File: config.mk
export PLATFORM = asap7
export DESIGN_NAME = fp32_addsub_arbiter
export DESIGN_NICKNAME = d
export VERILOG_FILES = /design/src/rtl/fp32_addsub_arbiter_pkg.sv /design/src/rtl/fp32_addsub_arbiter_rr_arbiter.sv /design/src/rtl/fp32_addsub_arbiter.sv
export SDC_FILE = /design/constraint.sdc
export NUM_CORES = 1
export LEC_CHECK = 0
export BUFFER_PORTS_ARGS = -buffer_cell BUFx4_ASAP7_75t_R
export CORE_MARGIN = 1
export CORE_UTILIZATION = 46
export CORNER = TC
export CTS_BUF_LIST = BUFx4_ASAP7_75t_R
export DETAILED_ROUTE_END_ITERATION = 10
export PLACE_DENSITY = 0.81
export SETUP_SLACK_MARGIN = 50.0
export SLEW_MARGIN = 10
export SYNTH_ARGS = -nofsm -noshare
export SYNTH_HDL_FRONTEND = slang
export SYNTH_HIERARCHICAL = 1
export SYNTH_MINIMUM_KEEP_SIZE = 0
export SYNTH_SLANG_ARGS = --single-unit
export TNS_END_PERCENT = 1
File: constraint.sdc
# times in ps, capacitances in fF
create_clock -name clk -period 356 [get_ports clk]
set_clock_uncertainty 15 [all_clocks]
set_input_delay 89 -clock clk [delete_from_list [all_inputs] [get_ports clk]]
set_output_delay 89 -clock clk [all_outputs]
set_load 3 [all_outputs]
File: src/rtl/fp32_addsub_arbiter_pkg.sv
// Shared FP32 definitions for the arithmetic-unit sharers: field positions,
// handy constants, the default adder latency and the in-flight tag record.
package fp32_pkg;

  localparam int FP32_W              = 32;
  localparam int FP32_SIGN_BIT       = 31;
  localparam int ADD_LATENCY_DEFAULT = 11;

  // Tag id is sized for the largest supported requester count (8).
  localparam int TAG_ID_W = 3;

  localparam logic [FP32_W-1:0] FP32_ONE = 32'h3F80_0000;
  localparam logic [FP32_W-1:0] FP32_TWO = 32'h4000_0000;

  typedef struct packed {
    logic                valid;
    logic [TAG_ID_W-1:0] id;
  } tag_t;

  // Turns an add into a subtract by flipping the sign of the second operand.
  function automatic logic [FP32_W-1:0] flip_sign(input logic [FP32_W-1:0] x, input logic sub);
    return {x[FP32_SIGN_BIT] ^ sub, x[FP32_SIGN_BIT-1:0]};
  endfunction

endpackage

File: src/rtl/fp32_addsub_arbiter_rr_arbiter.sv
// Round-robin arbiter: one-hot grant to the first requester at or after the
// pointer (with wrap); the pointer moves past the winner only when a grant
// is actually made, so a stalled cycle keeps the rotation where it was.
module rr_arbiter
  import fp32_pkg::*;
#(
  parameter int NUM_REQ = 4,
  parameter int ID_W    = 2
) (
  input  logic               clk,
  input  logic               rst_n,
  input  logic               en,
  input  logic [NUM_REQ-1:0] req,
  output logic [NUM_REQ-1:0] grant,
  output logic               grant_valid,
  output logic [ID_W-1:0]    grant_id
);

  localparam int CW = ID_W + 1;

  logic [ID_W-1:0] ptr_reg;
  logic [ID_W-1:0] cand_id [NUM_REQ];

  // cand_id[k] is the requester examined k-th, i.e. (ptr + k) mod NUM_REQ.
  generate
    for (genvar gi = 0; gi < NUM_REQ; gi++) begin : g_cand
      logic [CW-1:0] sum_w;
      logic [CW-1:0] wrap_w;
      assign sum_w        = {1'b0, ptr_reg} + CW'(gi);
      assign wrap_w       = sum_w - CW'(NUM_REQ);
      assign cand_id[gi]  = (sum_w >= CW'(NUM_REQ)) ? wrap_w[ID_W-1:0] : sum_w[ID_W-1:0];
      assign grant[gi]    = grant_valid && (grant_id == ID_W'(gi));
    end
  endgenerate

  // Priority search: scanning from the far end down lets the nearest candidate win.
  always_comb begin
    grant_valid = 1'b0;
    grant_id    = '0;
    for (int k = NUM_REQ - 1; k >= 0; k--) begin
      if (req[cand_id[k]]) begin
        grant_valid = 1'b1;
        grant_id    = cand_id[k];
      end
    end
    if (!en) begin
      grant_valid = 1'b0;
      grant_id    = '0;
    end
  end

  // Pointer advances to the requester after the winner.
  always_ff @(posedge clk or negedge rst_n) begin
    if (!rst_n) begin
      ptr_reg <= '0;
    end else if (grant_valid) begin
      ptr_reg <= (grant_id == ID_W'(NUM_REQ - 1)) ? '0 : grant_id + 1'b1;
    end
  end

endmodule

File: src/rtl/fp32_addsub_arbiter.sv
// Shares one fixed-latency FP32 add/sub pipeline between NUM_REQ requesters.
// A round-robin grant issues one op per cycle through a register stage; a tag
// shift register of the adder's depth remembers who owns each result. After
// reset a drain window of ADD_LATENCY cycles flushes whatever the adder still
// holds before any new work is granted.
module fp32_addsub_arbiter
  import fp32_pkg::*;
#(
  parameter int NUM_REQ     = 4,
  parameter int ID_W        = 2,
  parameter int ADD_LATENCY = ADD_LATENCY_DEFAULT
) (
  input  logic                  clk,
  input  logic                  rst_n,
  input  logic [NUM_REQ-1:0]    req_valid,
  output logic [NUM_REQ-1:0]    req_ready,
  input  logic [NUM_REQ*32-1:0] req_a,
  input  logic [NUM_REQ*32-1:0] req_b,
  input  logic [NUM_REQ-1:0]    req_sub,
  input  logic                  hold,
  output logic [31:0]           add_a,
  output logic [31:0]           add_b,
  output logic                  add_valid,
  input  logic [31:0]           add_result,
  input  logic                  add_result_valid,
  output logic [31:0]           res_data,
  output logic [NUM_REQ-1:0]    res_valid,
  output logic                  busy,
  output logic                  err_tag
);

  localparam int CNT_W = $clog2(ADD_LATENCY + 1);

  logic [CNT_W-1:0]   drain_cnt_reg;
  logic               drain_active;
  logic               arb_en;
  logic               grant_valid;
  logic [ID_W-1:0]    grant_id;
  logic [NUM_REQ-1:0] grant;
  logic [31:0]        a_word [NUM_REQ];
  logic [31:0]        b_word [NUM_REQ];
  logic               add_valid_reg;
  logic [31:0]        add_a_reg;
  logic [31:0]        add_b_reg;
  logic [ID_W-1:0]    issue_id_reg;
  tag_t               tag_pipe [ADD_LATENCY];
  tag_t               tag_out;
  logic               tag_any;
  logic [NUM_REQ-1:0] owner_hot;
  logic [NUM_REQ-1:0] res_valid_reg;
  logic [31:0]        res_data_reg;
  logic               err_tag_reg;

  assign drain_active = (drain_cnt_reg != CNT_W'(ADD_LATENCY));

  // Drain counter: counts up once after reset and then parks at ADD_LATENCY.
  always_ff @(posedge clk or negedge rst_n) begin
    if (!rst_n) begin
      drain_cnt_reg <= '0;
    end else if (drain_active) begin
      drain_cnt_reg <= drain_cnt_reg + 1'b1;
    end
  end

  assign arb_en = ~hold & ~drain_active;

  rr_arbiter #(
    .NUM_REQ (NUM_REQ),
    .ID_W    (ID_W)
  ) u_arb (
    .clk         (clk),
    .rst_n       (rst_n),
    .en          (arb_en),
    .req         (req_valid),
    .grant       (grant),
    .grant_valid (grant_valid),
    .grant_id    (grant_id)
  );

  assign req_ready = grant;

  // Unpack the operand buses into per-requester words.
  generate
    for (genvar gi = 0; gi < NUM_REQ; gi++) begin : g_words
      assign a_word[gi] = req_a[FP32_W*gi +: FP32_W];
      assign b_word[gi] = req_b[FP32_W*gi +: FP32_W];
    end
  endgenerate

  // Issue stage: register the granted operands; a/b keep their last values when idle.
  always_ff @(posedge clk or negedge rst_n) begin
    if (!rst_n) begin
      add_valid_reg <= 1'b0;
      add_a_reg     <= '0;
      add_b_reg     <= '0;
      issue_id_reg  <= '0;
    end else begin
      add_valid_reg <= grant_valid;
      if (grant_valid) begin
        add_a_reg    <= a_word[grant_id];
        add_b_reg    <= flip_sign(b_word[grant_id], req_sub[grant_id]);
        issue_id_reg <= grant_id;
      end
    end
  end

  // Tag shift register: the last stage lines up with add_result_valid.
  generate
    for (genvar gi = 0; gi < ADD_LATENCY; gi++) begin : g_tag
      if (gi == 0) begin : g_first
        // First stage captures the op that is entering the adder this cycle.
        always_ff @(posedge clk or negedge rst_n) begin
          if (!rst_n) begin
            tag_pipe[gi] <= '0;
          end else begin
            tag_pipe[gi] <= '{valid: add_valid_reg, id: TAG_ID_W'(issue_id_reg)};
          end
        end
      end else begin : g_next
        // Later stages simply follow the adder pipeline.
        always_ff @(posedge clk or negedge rst_n) begin
          if (!rst_n) begin
            tag_pipe[gi] <= '0;
          end else begin
            tag_pipe[gi] <= tag_pipe[gi-1];
          end
        end
      end
    end
  endgenerate

  assign tag_out = tag_pipe[ADD_LATENCY-1];

  generate
    for (genvar gi = 0; gi < NUM_REQ; gi++) begin : g_owner
      assign owner_hot[gi] = (tag_out.id == TAG_ID_W'(gi));
    end
  endgenerate

  // Result stage: one-cycle pulse to the owner, data broadcast and held.
  always_ff @(posedge clk or negedge rst_n) begin
    if (!rst_n) begin
      res_valid_reg <= '0;
      res_data_reg  <= '0;
    end else begin
      res_valid_reg <= tag_out.valid ? owner_hot : '0;
      if (tag_out.valid) begin
        res_data_reg <= add_result;
      end
    end
  end

  // Sticky error when the adder and our tag bookkeeping disagree after drain.
  always_ff @(posedge clk or negedge rst_n) begin
    if (!rst_n) begin
      err_tag_reg <= 1'b0;
    end else if (!drain_active && (add_result_valid != tag_out.valid)) begin
      err_tag_reg <= 1'b1;
    end
  end

  // Any op still travelling through the tag pipe keeps busy high.
  always_comb begin
    tag_any = 1'b0;
    for (int k = 0; k < ADD_LATENCY; k++) begin
      tag_any = tag_any | tag_pipe[k].valid;
    end
  end

  assign busy      = drain_active | tag_any | add_valid_reg | (|res_valid_reg);
  assign add_a     = add_a_reg;
  assign add_b     = add_b_reg;
  assign add_valid = add_valid_reg;
  assign res_data  = res_data_reg;
  assign res_valid = res_valid_reg;
  assign err_tag   = err_tag_reg;

endmodule

==> insert_results.sql, run 1 <==
INSERT INTO impl_metrics (metric_group, metric, value, unit) VALUES
('critical_path', 'ff2ff_path_depth', '10', ''),
('sta', 'setup_ws', '-66.9', 'ps'),
('sta', 'drv_slew', '0', ''),
('global_route', 'grt_start_max_net_pins', '70', ''),
('critical_path', 'first_element_of_the_critical_path', 'u_arb/ptr_reg[1]', ''),
('finish', 'finish.net_count', '1758', ''),
('run', 'drv_cap', '0', ''),
('global_route', 'first_global_vias', '9869', ''),
('die', 'die_area', '325', 'um^2'),
('synthesis', 'post_synth_fa_ha_maj_area_fraction', '0', ''),
('routing', 'post_drt_wl_per_cell', '2.10', 'um'),
('synthesis', 'netlist_area', '118', 'um^2'),
('die', 'floorplan.die.height', '18.0', 'um'),
('critical_path', 'path_class', 'flop to primary output', ''),
('die', 'coreArea', '255', 'um^2'),
('synthesis', 'synth.top_cells.by_area', 'DFFASRHQNx1_ASAP7_75t_R (46%), AO21x1_ASAP7_75t_R (8.6%), AND2x2_ASAP7_75t_R (8.3%)', ''),
('synthesis', 'post_synth_xor_area_fraction', '0.00962', ''),
('critical_path', 'peak_fanout_along_the_critical_path', '7', ''),
('routing', 'finalWirelength', '3.34', 'mm'),
('clocking', 'cts.sinks', '143', ''),
('routing', 'detail_route.wirelength.m2', '1.04', 'mm'),
('clocking', 'clk_transition_reported_paths', '27', 'ps'),
('hold_path', 'hold_class', 'input port to asynchronous set/reset pin', ''),
('routing', 'initialDrtViolationCount', '248', ''),
('critical_path', 'worst_ep_arrival_time', '319', 'ps'),
('sta', 'fin_crit_sh', '1.19', ''),
('outcome', 'status', 'complete, but fails checks', ''),
('routing', 'drc_errors', '0', ''),
('placement', 'placed_area', '168', 'um^2'),
('sta', 'holdWs', '15.9', 'ps'),
('critical_path', 'critical_path.endpoint_type', 'primary output', ''),
('die', 'initial_core_util', '0.464', ''),
('clocking', 'tritoncts', 'built', ''),
('finish', 'final_layout_size_suffix_gt1_frac', '0.455', ''),
('synthesis', 'combinational_family_with_the_most_area_after_synthesis', 'compound AO/OA/AOI/OAI gates', ''),
('synthesis', 'library_cell_with_the_largest_summed_area_after_synthesis', 'DFFASRHQNx1_ASAP7_75t_R', ''),
('synthesis', 'synth_seq_cells', '143', ''),
('outcome', 'failed_checks', 'setup timing', ''),
('power', 'max-vdd-ir-drop', '4.11', 'mV'),
('die', 'fp-row-count', '59', ''),
('global_route', 'grtUsageTotal', '0.124', ''),
('sta', 'fmax', '2.36', 'GHz'),
('power', 'p_int', '1.06', 'mW'),
('finish', 'syn2layout_area_growth', '48.1', '%'),
('placement', 'dpl.hpwl', '2.69', 'mm'),
('finish', 'design_area', '175', 'um^2'),
('synthesis', 'netlist-cell-type-count', '29', ''),
('critical_path', 'critPathRequiredTime', '252', 'ps'),
('synthesis', 'synth_simple_gate_area_share', '0.192', ''),
('clocking', 'clock-root-buffer', 'BUFx4_ASAP7_75t_R', ''),
('synthesis', 'synth-compound-area-share', '0.217', ''),
('sta', 'timing.final.hold_violations', '0', ''),
('power', 'power.sequential.fraction', '0.331', ''),
('clocking', 'numCtsBuffers', '17', ''),
('power', 'power_switching_share', '0.367', ''),
('sta', 'setup-tns-final', '-758', 'ps'),
('placement', 'io_buffers', '406', ''),
('sta', 'setup_viol', '66', ''),
('power', 'power_switching', '612', 'uW'),
('power', 'cellLeakagePower', '140', 'nW'),
('sta', 'grt_setup_unrepaired', 'true', ''),
('finish', 'final.fill_count', '1283', ''),
('sta', 'post-route-min-period', '423', 'ps'),
('synthesis', 'async_flop_share', '1.00', ''),
('synthesis', 'netlist_instances', '908', ''),
('global_route', 'gr-total-overflow', '0', ''),
('die', 'ios', '407', ''),
('clocking', 'clock_latency', '79', 'ps'),
('routing', 'detailroute.via_count', '10200', ''),
('routing', 'detailroute.wirelength.m3', '1.47', 'mm'),
('sta', 'worst_slew_margin_rel', '0.484', '');
-- layout by cell type, fill, tap and decap left out, types with 26 or more instances in the layout --
cell type,n
OR3x1_ASAP7_75t_R,29
AO21x1_ASAP7_75t_R,116
OA211x2_ASAP7_75t_R,48
DFFASRHQNx1_ASAP7_75t_R,143
BUFx3_ASAP7_75t_R,26
AND2x2_ASAP7_75t_R,104
AND3x1_ASAP7_75t_R,46
TIEHIx1_ASAP7_75t_R,143
NAND2x1_ASAP7_75t_R,55
BUFx4_ASAP7_75t_R,413
INVx1_ASAP7_75t_R,193
AO221x1_ASAP7_75t_R,40
-- cell families (layout without fill, tap and decap cells) --
logic type      Yosys count  in the layout
other cells               2            143
buf+inv                 261            683
xor+xnor                  7              7
compound gates          239            239
flops                   143            143
simple gates            256            256
-- layout make-up --
type	instances	area (um^2)	share of cell area
repair buffers	453	48.0	0.274
tie cells	143	6.25	0.0357
multi-input cells	502	50.0	0.285
flip-flops and latches	143	54.2	0.310
inverters	198	8.89	0.0508
clock inverters	15	2.54	0.0145
clock buffers	17	1.74	0.00991
well taps	118	3.44	0.0197
-- metrics by stage --
step / cells / util / setup slack, ps / power (mW)
final: 1589 / 0.687 / -66.9 / 1.67
after global routing: 1589 / 0.687 / -79.0 / 1.72
after CTS: 1586 / 0.685 / -68.3 / 1.67
after detailed placement: 1549 / 0.661 / -34.6 / 1.34
after global placement: 1549 / 0.661 / -32.4 / 1.33
after floorplan: 1049 / - / -12.6 / 1.07
-- worst max-delay path, cell delays in order (launching register included) --
cell and delay [ps]:
DFFASRHQNx1_ASAP7_75t_R 65, BUFx6f_ASAP7_75t_R 26, OR3x1_ASAP7_75t_R 26, OA211x2_ASAP7_75t_R 40
BUFx6f_ASAP7_75t_R 22, OR3x1_ASAP7_75t_R 26, INVx1_ASAP7_75t_R 14, BUFx6f_ASAP7_75t_R 20
-- power groups by stage --
| stage | Combinational (mW) | Sequential, mW | Clock, mW |
|---|---|---|---|
| after floorplan | 0.506 | 0.559 | 0 |
| after global placement | 0.770 | 0.563 | 0 |
| after detailed placement | 0.774 | 0.564 | 0 |
| after CTS | 0.797 | 0.553 | 0.318 |
| after global routing | 0.832 | 0.557 | 0.335 |
| final | 0.801 | 0.553 | 0.315 |
-- cell usage after synthesis (all sizes together), types with 6 or more instances --
master,instances
INV,198
AND3,46
DFFASRHQN,143
BUF,63
OA211,48
AND2,114
OAI21,24
OR4,6
AO21,116
OR3,29
OA21,8
AO221,40
NAND2,56
-- layer usage --
layer / up-vias / global-route usage
M5: 2 / 0.0476
M1: 3885 / -
M4: 226 / 0.0894
M2: 5245 / 0.258
M3: 848 / 0.222
M7: - / 0
M6: 2 / 0
-- worst paths after layout --
check                               end  slack [ps]
max                        req_ready[0]         -67
min                        res_data[13]          16
max reg2reg                   add_a[22]         -21
min reg2reg                tag_pipe[29]          25
max in group asynchronous  res_data[26]         170
min in group clk            res_data[7]          18
-- timing repair --
action,4_1_cts,5_1_grt
endpoints found under the setup margin,71,76
setup buffers,5,2
resized for setup,27,10
pin swaps,12,10
hold buffers,0,1
endpoints found under the hold margin,0,5
Note: power is estimated with default switching activity, not from simulation.
==> run 2: changes to the inputs <==
BUFFER_PORTS_ARGS = -buffer_cell BUFx2_ASAP7_75t_R   (was -buffer_cell BUFx4_ASAP7_75t_R)
SLEW_MARGIN = 20   (was 10)
==> run 2 against run 1 <==
The flow still finishes with violations (setup timing). Non-clock buffer count shrank 6. Utilization shrank 5.3 points. Critical path depth is the same. Wire length shrank 3.9%. Sequential share of layout area grew 2.6 points. Global-route usage shrank 0.60 points. Sequential power is essentially flat. Combinational power shrank 11%. Critical endpoint unchanged. Largest power group unchanged.
==> insert_results.sql, run 2 (synthesized netlist as in run 1, its figures left out) <==
INSERT INTO impl_metrics (metric_group, metric, value, unit) VALUES
('outcome', 'status', 'complete, but fails checks', ''),
('outcome', 'failed_checks', 'setup timing', ''),
('die', 'dieWidth', '18.0', 'um'),
('global_route', 'grtUsageTotal', '0.118', ''),
('sta', 'fin_crit_sh', '1.17', ''),
('power', 'clock_power_share', '0.186', ''),
('global_route', 'gr-total-overflow', '0', ''),
('critical_path', 'critical_path.endpoint_type', 'primary output', ''),
('routing', 'initialDrtViolationCount', '257', ''),
('routing', 'detailroute.via_count', '10200', ''),
('critical_path', 'critPathRequiredTime', '252', 'ps'),
('finish', 'syn2layout_area_growth', '36.7', '%'),
('clocking', 'cts-htree-levels', '4', ''),
('critical_path', 'path_cells', 'BUFx6f > OR3x1 > OA211x2 > BUFx6f > OR3x1 > INVx1 > BUFx3', ''),
('die', 'floorplan.die.height', '18.0', 'um'),
('finish', 'seqCellArea', '54.2', 'um^2'),
('run', 'drv_cap', '0', ''),
('global_route', 'grt_start_max_net_pins', '70', ''),
('critical_path', 'cp.buffers_inverters', '4', ''),
('hold_path', 'hold_class', 'input port to asynchronous set/reset pin', ''),
('routing', 'drt-vias-per-instance', '6.44', ''),
('sta', 'setup_viol', '6', ''),
('critical_path', 'peak_fanout_along_the_critical_path', '7', ''),
('routing', 'finalWirelength', '3.21', 'mm'),
('power', 'finalPower', '1.56', 'mW'),
('routing', 'detail_route.first_pass.iterations', '4', ''),
('sta', 'worst_slew_margin_rel', '0.426', ''),
('power', 'power_switching_share', '0.375', ''),
('power', 'power_density', '9650', 'mW/mm^2'),
('die', 'die_area', '325', 'um^2'),
('sta', 'timing.final.hold_violations', '0', ''),
('critical_path', 'timing.critical_path.slowest_cell_delay', '64', 'ps'),
('routing', 'post_drt_wl_per_cell', '2.03', 'um'),
('placement', 'finalWeightedCongestion', '0.597', ''),
('placement', 'io_buffers', '406', ''),
('sta', 'post-route-min-period', '418', 'ps'),
('critical_path', 'critical_path.startpoint_type', 'flop', ''),
('clocking', 'cts.sinks', '143', ''),
('clocking', 'tritoncts', 'built', ''),
('critical_path', 'worst_ep_arrival_time', '314', 'ps'),
('global_route', 'grt_pass1_wl', '4.89', 'mm'),
('finish', 'final.fill_count', '1415', ''),
('critical_path', 'timing.critical_path.depth', '7', ''),
('power', 'cellLeakagePower', '117', 'nW'),
('clocking', 'clk_transition_reported_paths', '24', 'ps'),
('finish', 'diodes', '0', ''),
('die', 'ios', '407', ''),
('critical_path', 'r2r_end', 'add_b[25]', ''),
('sta', 'grt_setup_unrepaired', 'true', ''),
('finish', 'final_layout_size_suffix_gt1_frac', '0.454', ''),
('power', 'relative_contribution_of_combinational_cells_to_total_power', '0.459', ''),
('finish', 'mostFrequentLayoutCells', 'BUFx2_ASAP7_75t_R (401), INVx1_ASAP7_75t_R (193), DFFASRHQNx1_ASAP7_75t_R (143), TIEHIx1_ASAP7_75t_R (143), AO21x1_ASAP7_75t_R (116)', ''),
('power', 'power_switching', '585', 'uW'),
('clocking', 'cts_hold_buffers', '0', ''),
('finish', 'multi_input_area', '50.0', 'um^2'),
('finish', 'finish.net_count', '1752', ''),
('die', 'fp-row-count', '59', ''),
('critical_path', 'r2r_setup_slack', '-2', 'ps'),
('clocking', 'cts_max_path_buffers', '2', ''),
('power', 'power.sequential.fraction', '0.355', ''),
('sta', 'worst_pin_slew', '184', 'ps'),
('routing', 'final_antenna_net_count', '0', ''),
('clocking', 'clock_latency', '77', 'ps'),
('clocking', 'numCtsBuffers', '17', ''),
('sta', 'fmax', '2.39', 'GHz'),
('critical_path', 'critPathSlowestCell', 'DFFASRHQNx1_ASAP7_75t_R', ''),
('routing', 'drc_errors', '0', ''),
('die', 'initial_core_util', '0.464', ''),
('clocking', 'clock-root-buffer', 'BUFx4_ASAP7_75t_R', ''),
('sta', 'drv_slew', '0', ''),
('critical_path', 'ff2ff_path_depth', '10', ''),
('die', 'coreArea', '255', 'um^2'),
('critical_path', 'timing.rr.start', 'drain_cnt_reg[2]', ''),
('power', 'p_int', '974', 'uW'),
('sta', 'setup_ws', '-61.7', 'ps'),
('placement', 'dpl.hpwl', '2.57', 'mm'),
('critical_path', 'path_class', 'flop to primary output', ''),
('power', 'max-vdd-ir-drop', '3.81', 'mV'),
('critical_path', 'gate_family_responsible_for_the_most_delay_along_the_worst_path', 'buffers and inverters', ''),
('finish', 'final_common_cell', 'BUFx2_ASAP7_75t_R', ''),
('global_route', 'first_global_vias', '9777', ''),
('sta', 'holdWs', '13.3', 'ps');
[run 2: cell count changes in the layout (fill, tap and decap cells not counted), moves of 2 or more]
cell                      change
BUFx2_ASAP7_75t_R           +400
BUFx3_ASAP7_75t_R             -4
CKINVDCx5p33_ASAP7_75t_R      -4
INVx6_ASAP7_75t_R             -4
BUFx4f_ASAP7_75t_R            -5
BUFx4_ASAP7_75t_R           -394
INVx3_ASAP7_75t_R             +3
BUFx6f_ASAP7_75t_R            -2
INVx2_ASAP7_75t_R             +2
INVx5_ASAP7_75t_R             +2
[run 2: cell type report]
cell class / count / share of cell area
sequential: 143 / 0.335
tie: 143 / 0.0387
tap: 118 / 0.0213
clock buffer: 18 / 0.0114
timing repair buffer: 447 / 0.221
multi-input combinational: 502 / 0.309
clock inverter: 14 / 0.00848
inverter: 198 / 0.0549
[run 2: power by group through the flow]
stage / Clock [mW] / Combinational (mW) / Sequential (mW)
CTS: 0.295 / 0.709 / 0.553
detailed placement: 0 / 0.691 / 0.564
global route: 0.310 / 0.747 / 0.557
global placement: 0 / 0.686 / 0.563
floorplan: 0 / 0.506 / 0.559
finish: 0.290 / 0.716 / 0.553
[run 2: metal layers]
metal | up-vias | routed length, um | global-route usage
M4 | 223 | 568 | 0.0782
M2 | 5202 | 992 | 0.243
M1 | 3874 | - | -
M6 | 2 | 0 | 0
M3 | 892 | 1420 | 0.216
M7 | - | 0 | 0
M5 | 2 | 225 | 0.0498
[run 2: how the worst max path moves through the flow]
| stage | from | end | slack (ps) |
|---|---|---|---|
| finish | u_arb/ptr_reg[1] | req_ready[0] | -62 |
| global route | u_arb/ptr_reg[1] | req_ready[0] | -74 |
| CTS | u_arb/ptr_reg[1] | req_ready[0] | -63 |
| detailed placement | req_valid[0] | add_a[12] | -35 |
| global placement | req_valid[0] | add_b[25] | -33 |
| floorplan | req_valid[0] | add_a[19] | -13 |
[run 2: worst register-to-register path: cells and delay by family, from the launching register on]
kind / cells / stage delay [ps]
buf+inv: 3 / 79
flops: 1 / 62
simple gates: 5 / 134
compound gates: 2 / 46
[run 2: per-stage QoR]
step / instances / area [um^2] / utilization / setup TNS [ps] / setup slack [ps]
6_report: 1583 / 162 / 0.635 / -253 / -61.7
5_1_grt: 1583 / 162 / 0.635 / -449 / -74.3
4_1_cts: 1582 / 161 / 0.632 / -257 / -63.4
3_5_place_dp: 1548 / 157 / 0.615 / -1990 / -35.4
3_3_place_gp: 1548 / 157 / 0.615 / -1859 / -32.9
2_1_floorplan: 1049 / 125 / - / -679 / -12.6
[run 2: repair_timing]
item	CTS	global route
cloned	0	0
setup endpoints to repair	71	71
pin swaps	4	6
setup buffers	2	1
resized for setup	16	11
==> run 3: changes to the inputs <==
SETUP_SLACK_MARGIN = default   (was 50.0)
==> run 3 against run 2 <==
The flow still finishes with violations (setup timing). Clock power about the same. Worst hold slack got worse by 0.42 ps. Cell count unchanged. Final area decreased by 0.57%. Critical path depth unchanged. Global-route usage about the same. Largest cell class unchanged. Clock-buffer cell count unchanged. Register-to-register slack about the same.
==> insert_results.sql, run 3 (synthesized netlist as in run 1, its figures left out) <==
INSERT INTO impl_metrics (metric_group, metric, value, unit) VALUES
('routing', 'drc_errors', '0', ''),
('power', 'max-vdd-ir-drop', '3.79', 'mV'),
('sta', 'drv_slew', '0', ''),
('routing', 'finalWirelength', '3.20', 'mm'),
('routing', 'post_drt_wl_per_cell', '2.02', 'um'),
('finish', 'final.fill_count', '1427', ''),
('die', 'fp-row-count', '59', ''),
('routing', 'detailroute.wirelength.m3', '1.41', 'mm'),
('placement', 'finalWeightedCongestion', '0.597', ''),
('sta', 'post-route-min-period', '419', 'ps'),
('sta', 'worst_pin_slew', '186', 'ps'),
('run', 'drv_cap', '0', ''),
('sta', 'setup_ws', '-62.6', 'ps'),
('die', 'initial_core_util', '0.464', ''),
('finish', 'syn2layout_area_growth', '36.0', '%'),
('finish', 'final_layout_size_suffix_gt1_frac', '0.454', ''),
('clocking', 'tritoncts', 'built', ''),
('finish', 'seqCellArea', '54.2', 'um^2'),
('clocking', 'cts.sinks', '143', ''),
('finish', 'stdcell_count', '1583', ''),
('critical_path', 'r2r_setup_slack', '-1', 'ps'),
('clocking', 'cts-htree-levels', '4', ''),
('sta', 'worst_slew_margin_rel', '0.420', ''),
('critical_path', 'critical_path.startpoint_type', 'flop', ''),
('clocking', 'clock_latency', '77', 'ps'),
('die', 'dieWidth', '18.0', 'um'),
('power', 'cellLeakagePower', '115', 'nW'),
('critical_path', 'path_class', 'flop to primary output', ''),
('clocking', 'clock-root-buffer', 'BUFx4_ASAP7_75t_R', ''),
('power', 'power_density', '9630', 'mW/mm^2'),
('hold_path', 'hold_class', 'input port to asynchronous set/reset pin', ''),
('routing', 'detail_route.first_pass.iterations', '4', ''),
('routing', 'detail_route.wirelength.m2', '979', 'um'),
('die', 'coreArea', '255', 'um^2'),
('finish', 'diodes', '0', ''),
('critical_path', 'critPathRequiredTime', '252', 'ps'),
('sta', 'grt_setup_unrepaired', 'true', ''),
('critical_path', 'critical_path.endpoint_type', 'primary output', ''),
('global_route', 'grt_pass1_wl', '4.88', 'mm'),
('die', 'ios', '407', ''),
('finish', 'finish.net_count', '1752', ''),
('outcome', 'status', 'complete, but fails checks', ''),
('critical_path', 'worst_ep_arrival_time', '315', 'ps'),
('routing', 'detailroute.via_count', '10200', ''),
('clocking', 'cts_max_path_buffers', '2', ''),
('global_route', 'gr-total-overflow', '0', ''),
('sta', 'setup-tns-final', '-254', 'ps'),
('sta', 'fin_crit_sh', '1.18', ''),
('placement', 'pre_cts_ws', '-35.4', 'ps'),
('placement', 'dpl.hpwl', '2.57', 'mm'),
('outcome', 'failed_checks', 'setup timing', ''),
('die', 'floorplan.die.height', '18.0', 'um'),
('global_route', 'first_global_vias', '9756', ''),
('critical_path', 'peak_fanout_along_the_critical_path', '7', ''),
('placement', 'numPlacedInstances', '1548', ''),
('finish', 'multi_input_area', '49.7', 'um^2'),
('global_route', 'grtUsageTotal', '0.117', ''),
('routing', 'drt-vias-per-instance', '6.46', ''),
('routing', 'initialDrtViolationCount', '257', ''),
('global_route', 'grt_start_max_net_pins', '70', ''),
('sta', 'setup_viol', '6', ''),
('die', 'die_area', '325', 'um^2'),
('clocking', 'clk_transition_reported_paths', '24', 'ps'),
('finish', 'mostFrequentLayoutCells', 'BUFx2_ASAP7_75t_R (401), INVx1_ASAP7_75t_R (193), DFFASRHQNx1_ASAP7_75t_R (143), TIEHIx1_ASAP7_75t_R (143), AO21x1_ASAP7_75t_R (116)', ''),
('finish', 'post-route-util', '0.631', ''),
('clocking', 'numCtsBuffers', '17', ''),
('routing', 'final_antenna_net_count', '0', ''),
('placement', 'io_buffers', '406', ''),
('routing', 'dr_wl_m4', '580', 'um'),
('sta', 'fmax', '2.39', 'GHz'),
('finish', 'final_common_cell', 'BUFx2_ASAP7_75t_R', ''),
('sta', 'holdWs', '12.9', 'ps'),
('sta', 'timing.final.hold_violations', '0', '');
==> run 3: path summary, 6_finish.rpt <==
check / startpoint / end / cells after the start
min in group clk: add_result[7] / res_data[7] / 2
worst min register to register: tag_pipe[17] / tag_pipe[13] / 1
max in group asynchronous: rst_n / res_valid[1] / 2
worst max-delay path: u_arb/ptr_reg[1] / req_ready[0] / 7
worst min-delay path: rst_n / tag_out[0] / 1
worst max register to register: u_arb/ptr_reg[1] / add_a[11] / 9
==> run 3: cell type report <==
type / count / area share
flip-flops and latches: 143 / 0.337
clock buffers: 18 / 0.0114
clock inverters: 14 / 0.00853
inverters: 198 / 0.0553
tie cells: 143 / 0.0389
multi-input cells: 502 / 0.309
repair buffers: 447 / 0.218
well taps: 118 / 0.0214
==> run 3: timing repair <==
item	in CTS	in global routing
resized for setup	9	7
hold buffers	0	0
endpoints found under the setup margin	20	63
setup buffers	2	1
pin swaps	4	1
==> run 3: worst max-delay path, stage by stage, from the launching register on <==
cell and delay (ps):
DFFASRHQNx1_ASAP7_75t_R 64, BUFx6f_ASAP7_75t_R 26, OR3x1_ASAP7_75t_R 27, OA211x2_ASAP7_75t_R 40
BUFx6f_ASAP7_75t_R 21, OR3x1_ASAP7_75t_R 26, INVx1_ASAP7_75t_R 11, BUFx3_ASAP7_75t_R 21
==> run 3: through the flow <==
stage | total power, mW | cell area (um^2)
after detailed placement | 1.25 | 157
after floorplan | 1.07 | 125
after CTS | 1.55 | 160
after global routing | 1.60 | 161
final | 1.55 | 161
after global placement | 1.25 | 157
==> run 3: report_power, final <==
part | total (mW) | switching (mW) | internal [mW] | leakage [nW]
sequential | 0.553 | 0.0397 | 0.513 | 24.9
clock | 0.290 | 0.182 | 0.108 | 3.45
combinational | 0.704 | 0.360 | 0.344 | 86.9
total | 1.55 | 0.582 | 0.965 | 115
==> run 3: metal layers <==
metal / global-route usage / part of all wire
M4: 0.0783 / 0.18
M5: 0.0498 / 0.071
M7: 0 / 0
M6: 0 / 0
M2: 0.242 / 0.31
M3: 0.215 / 0.44
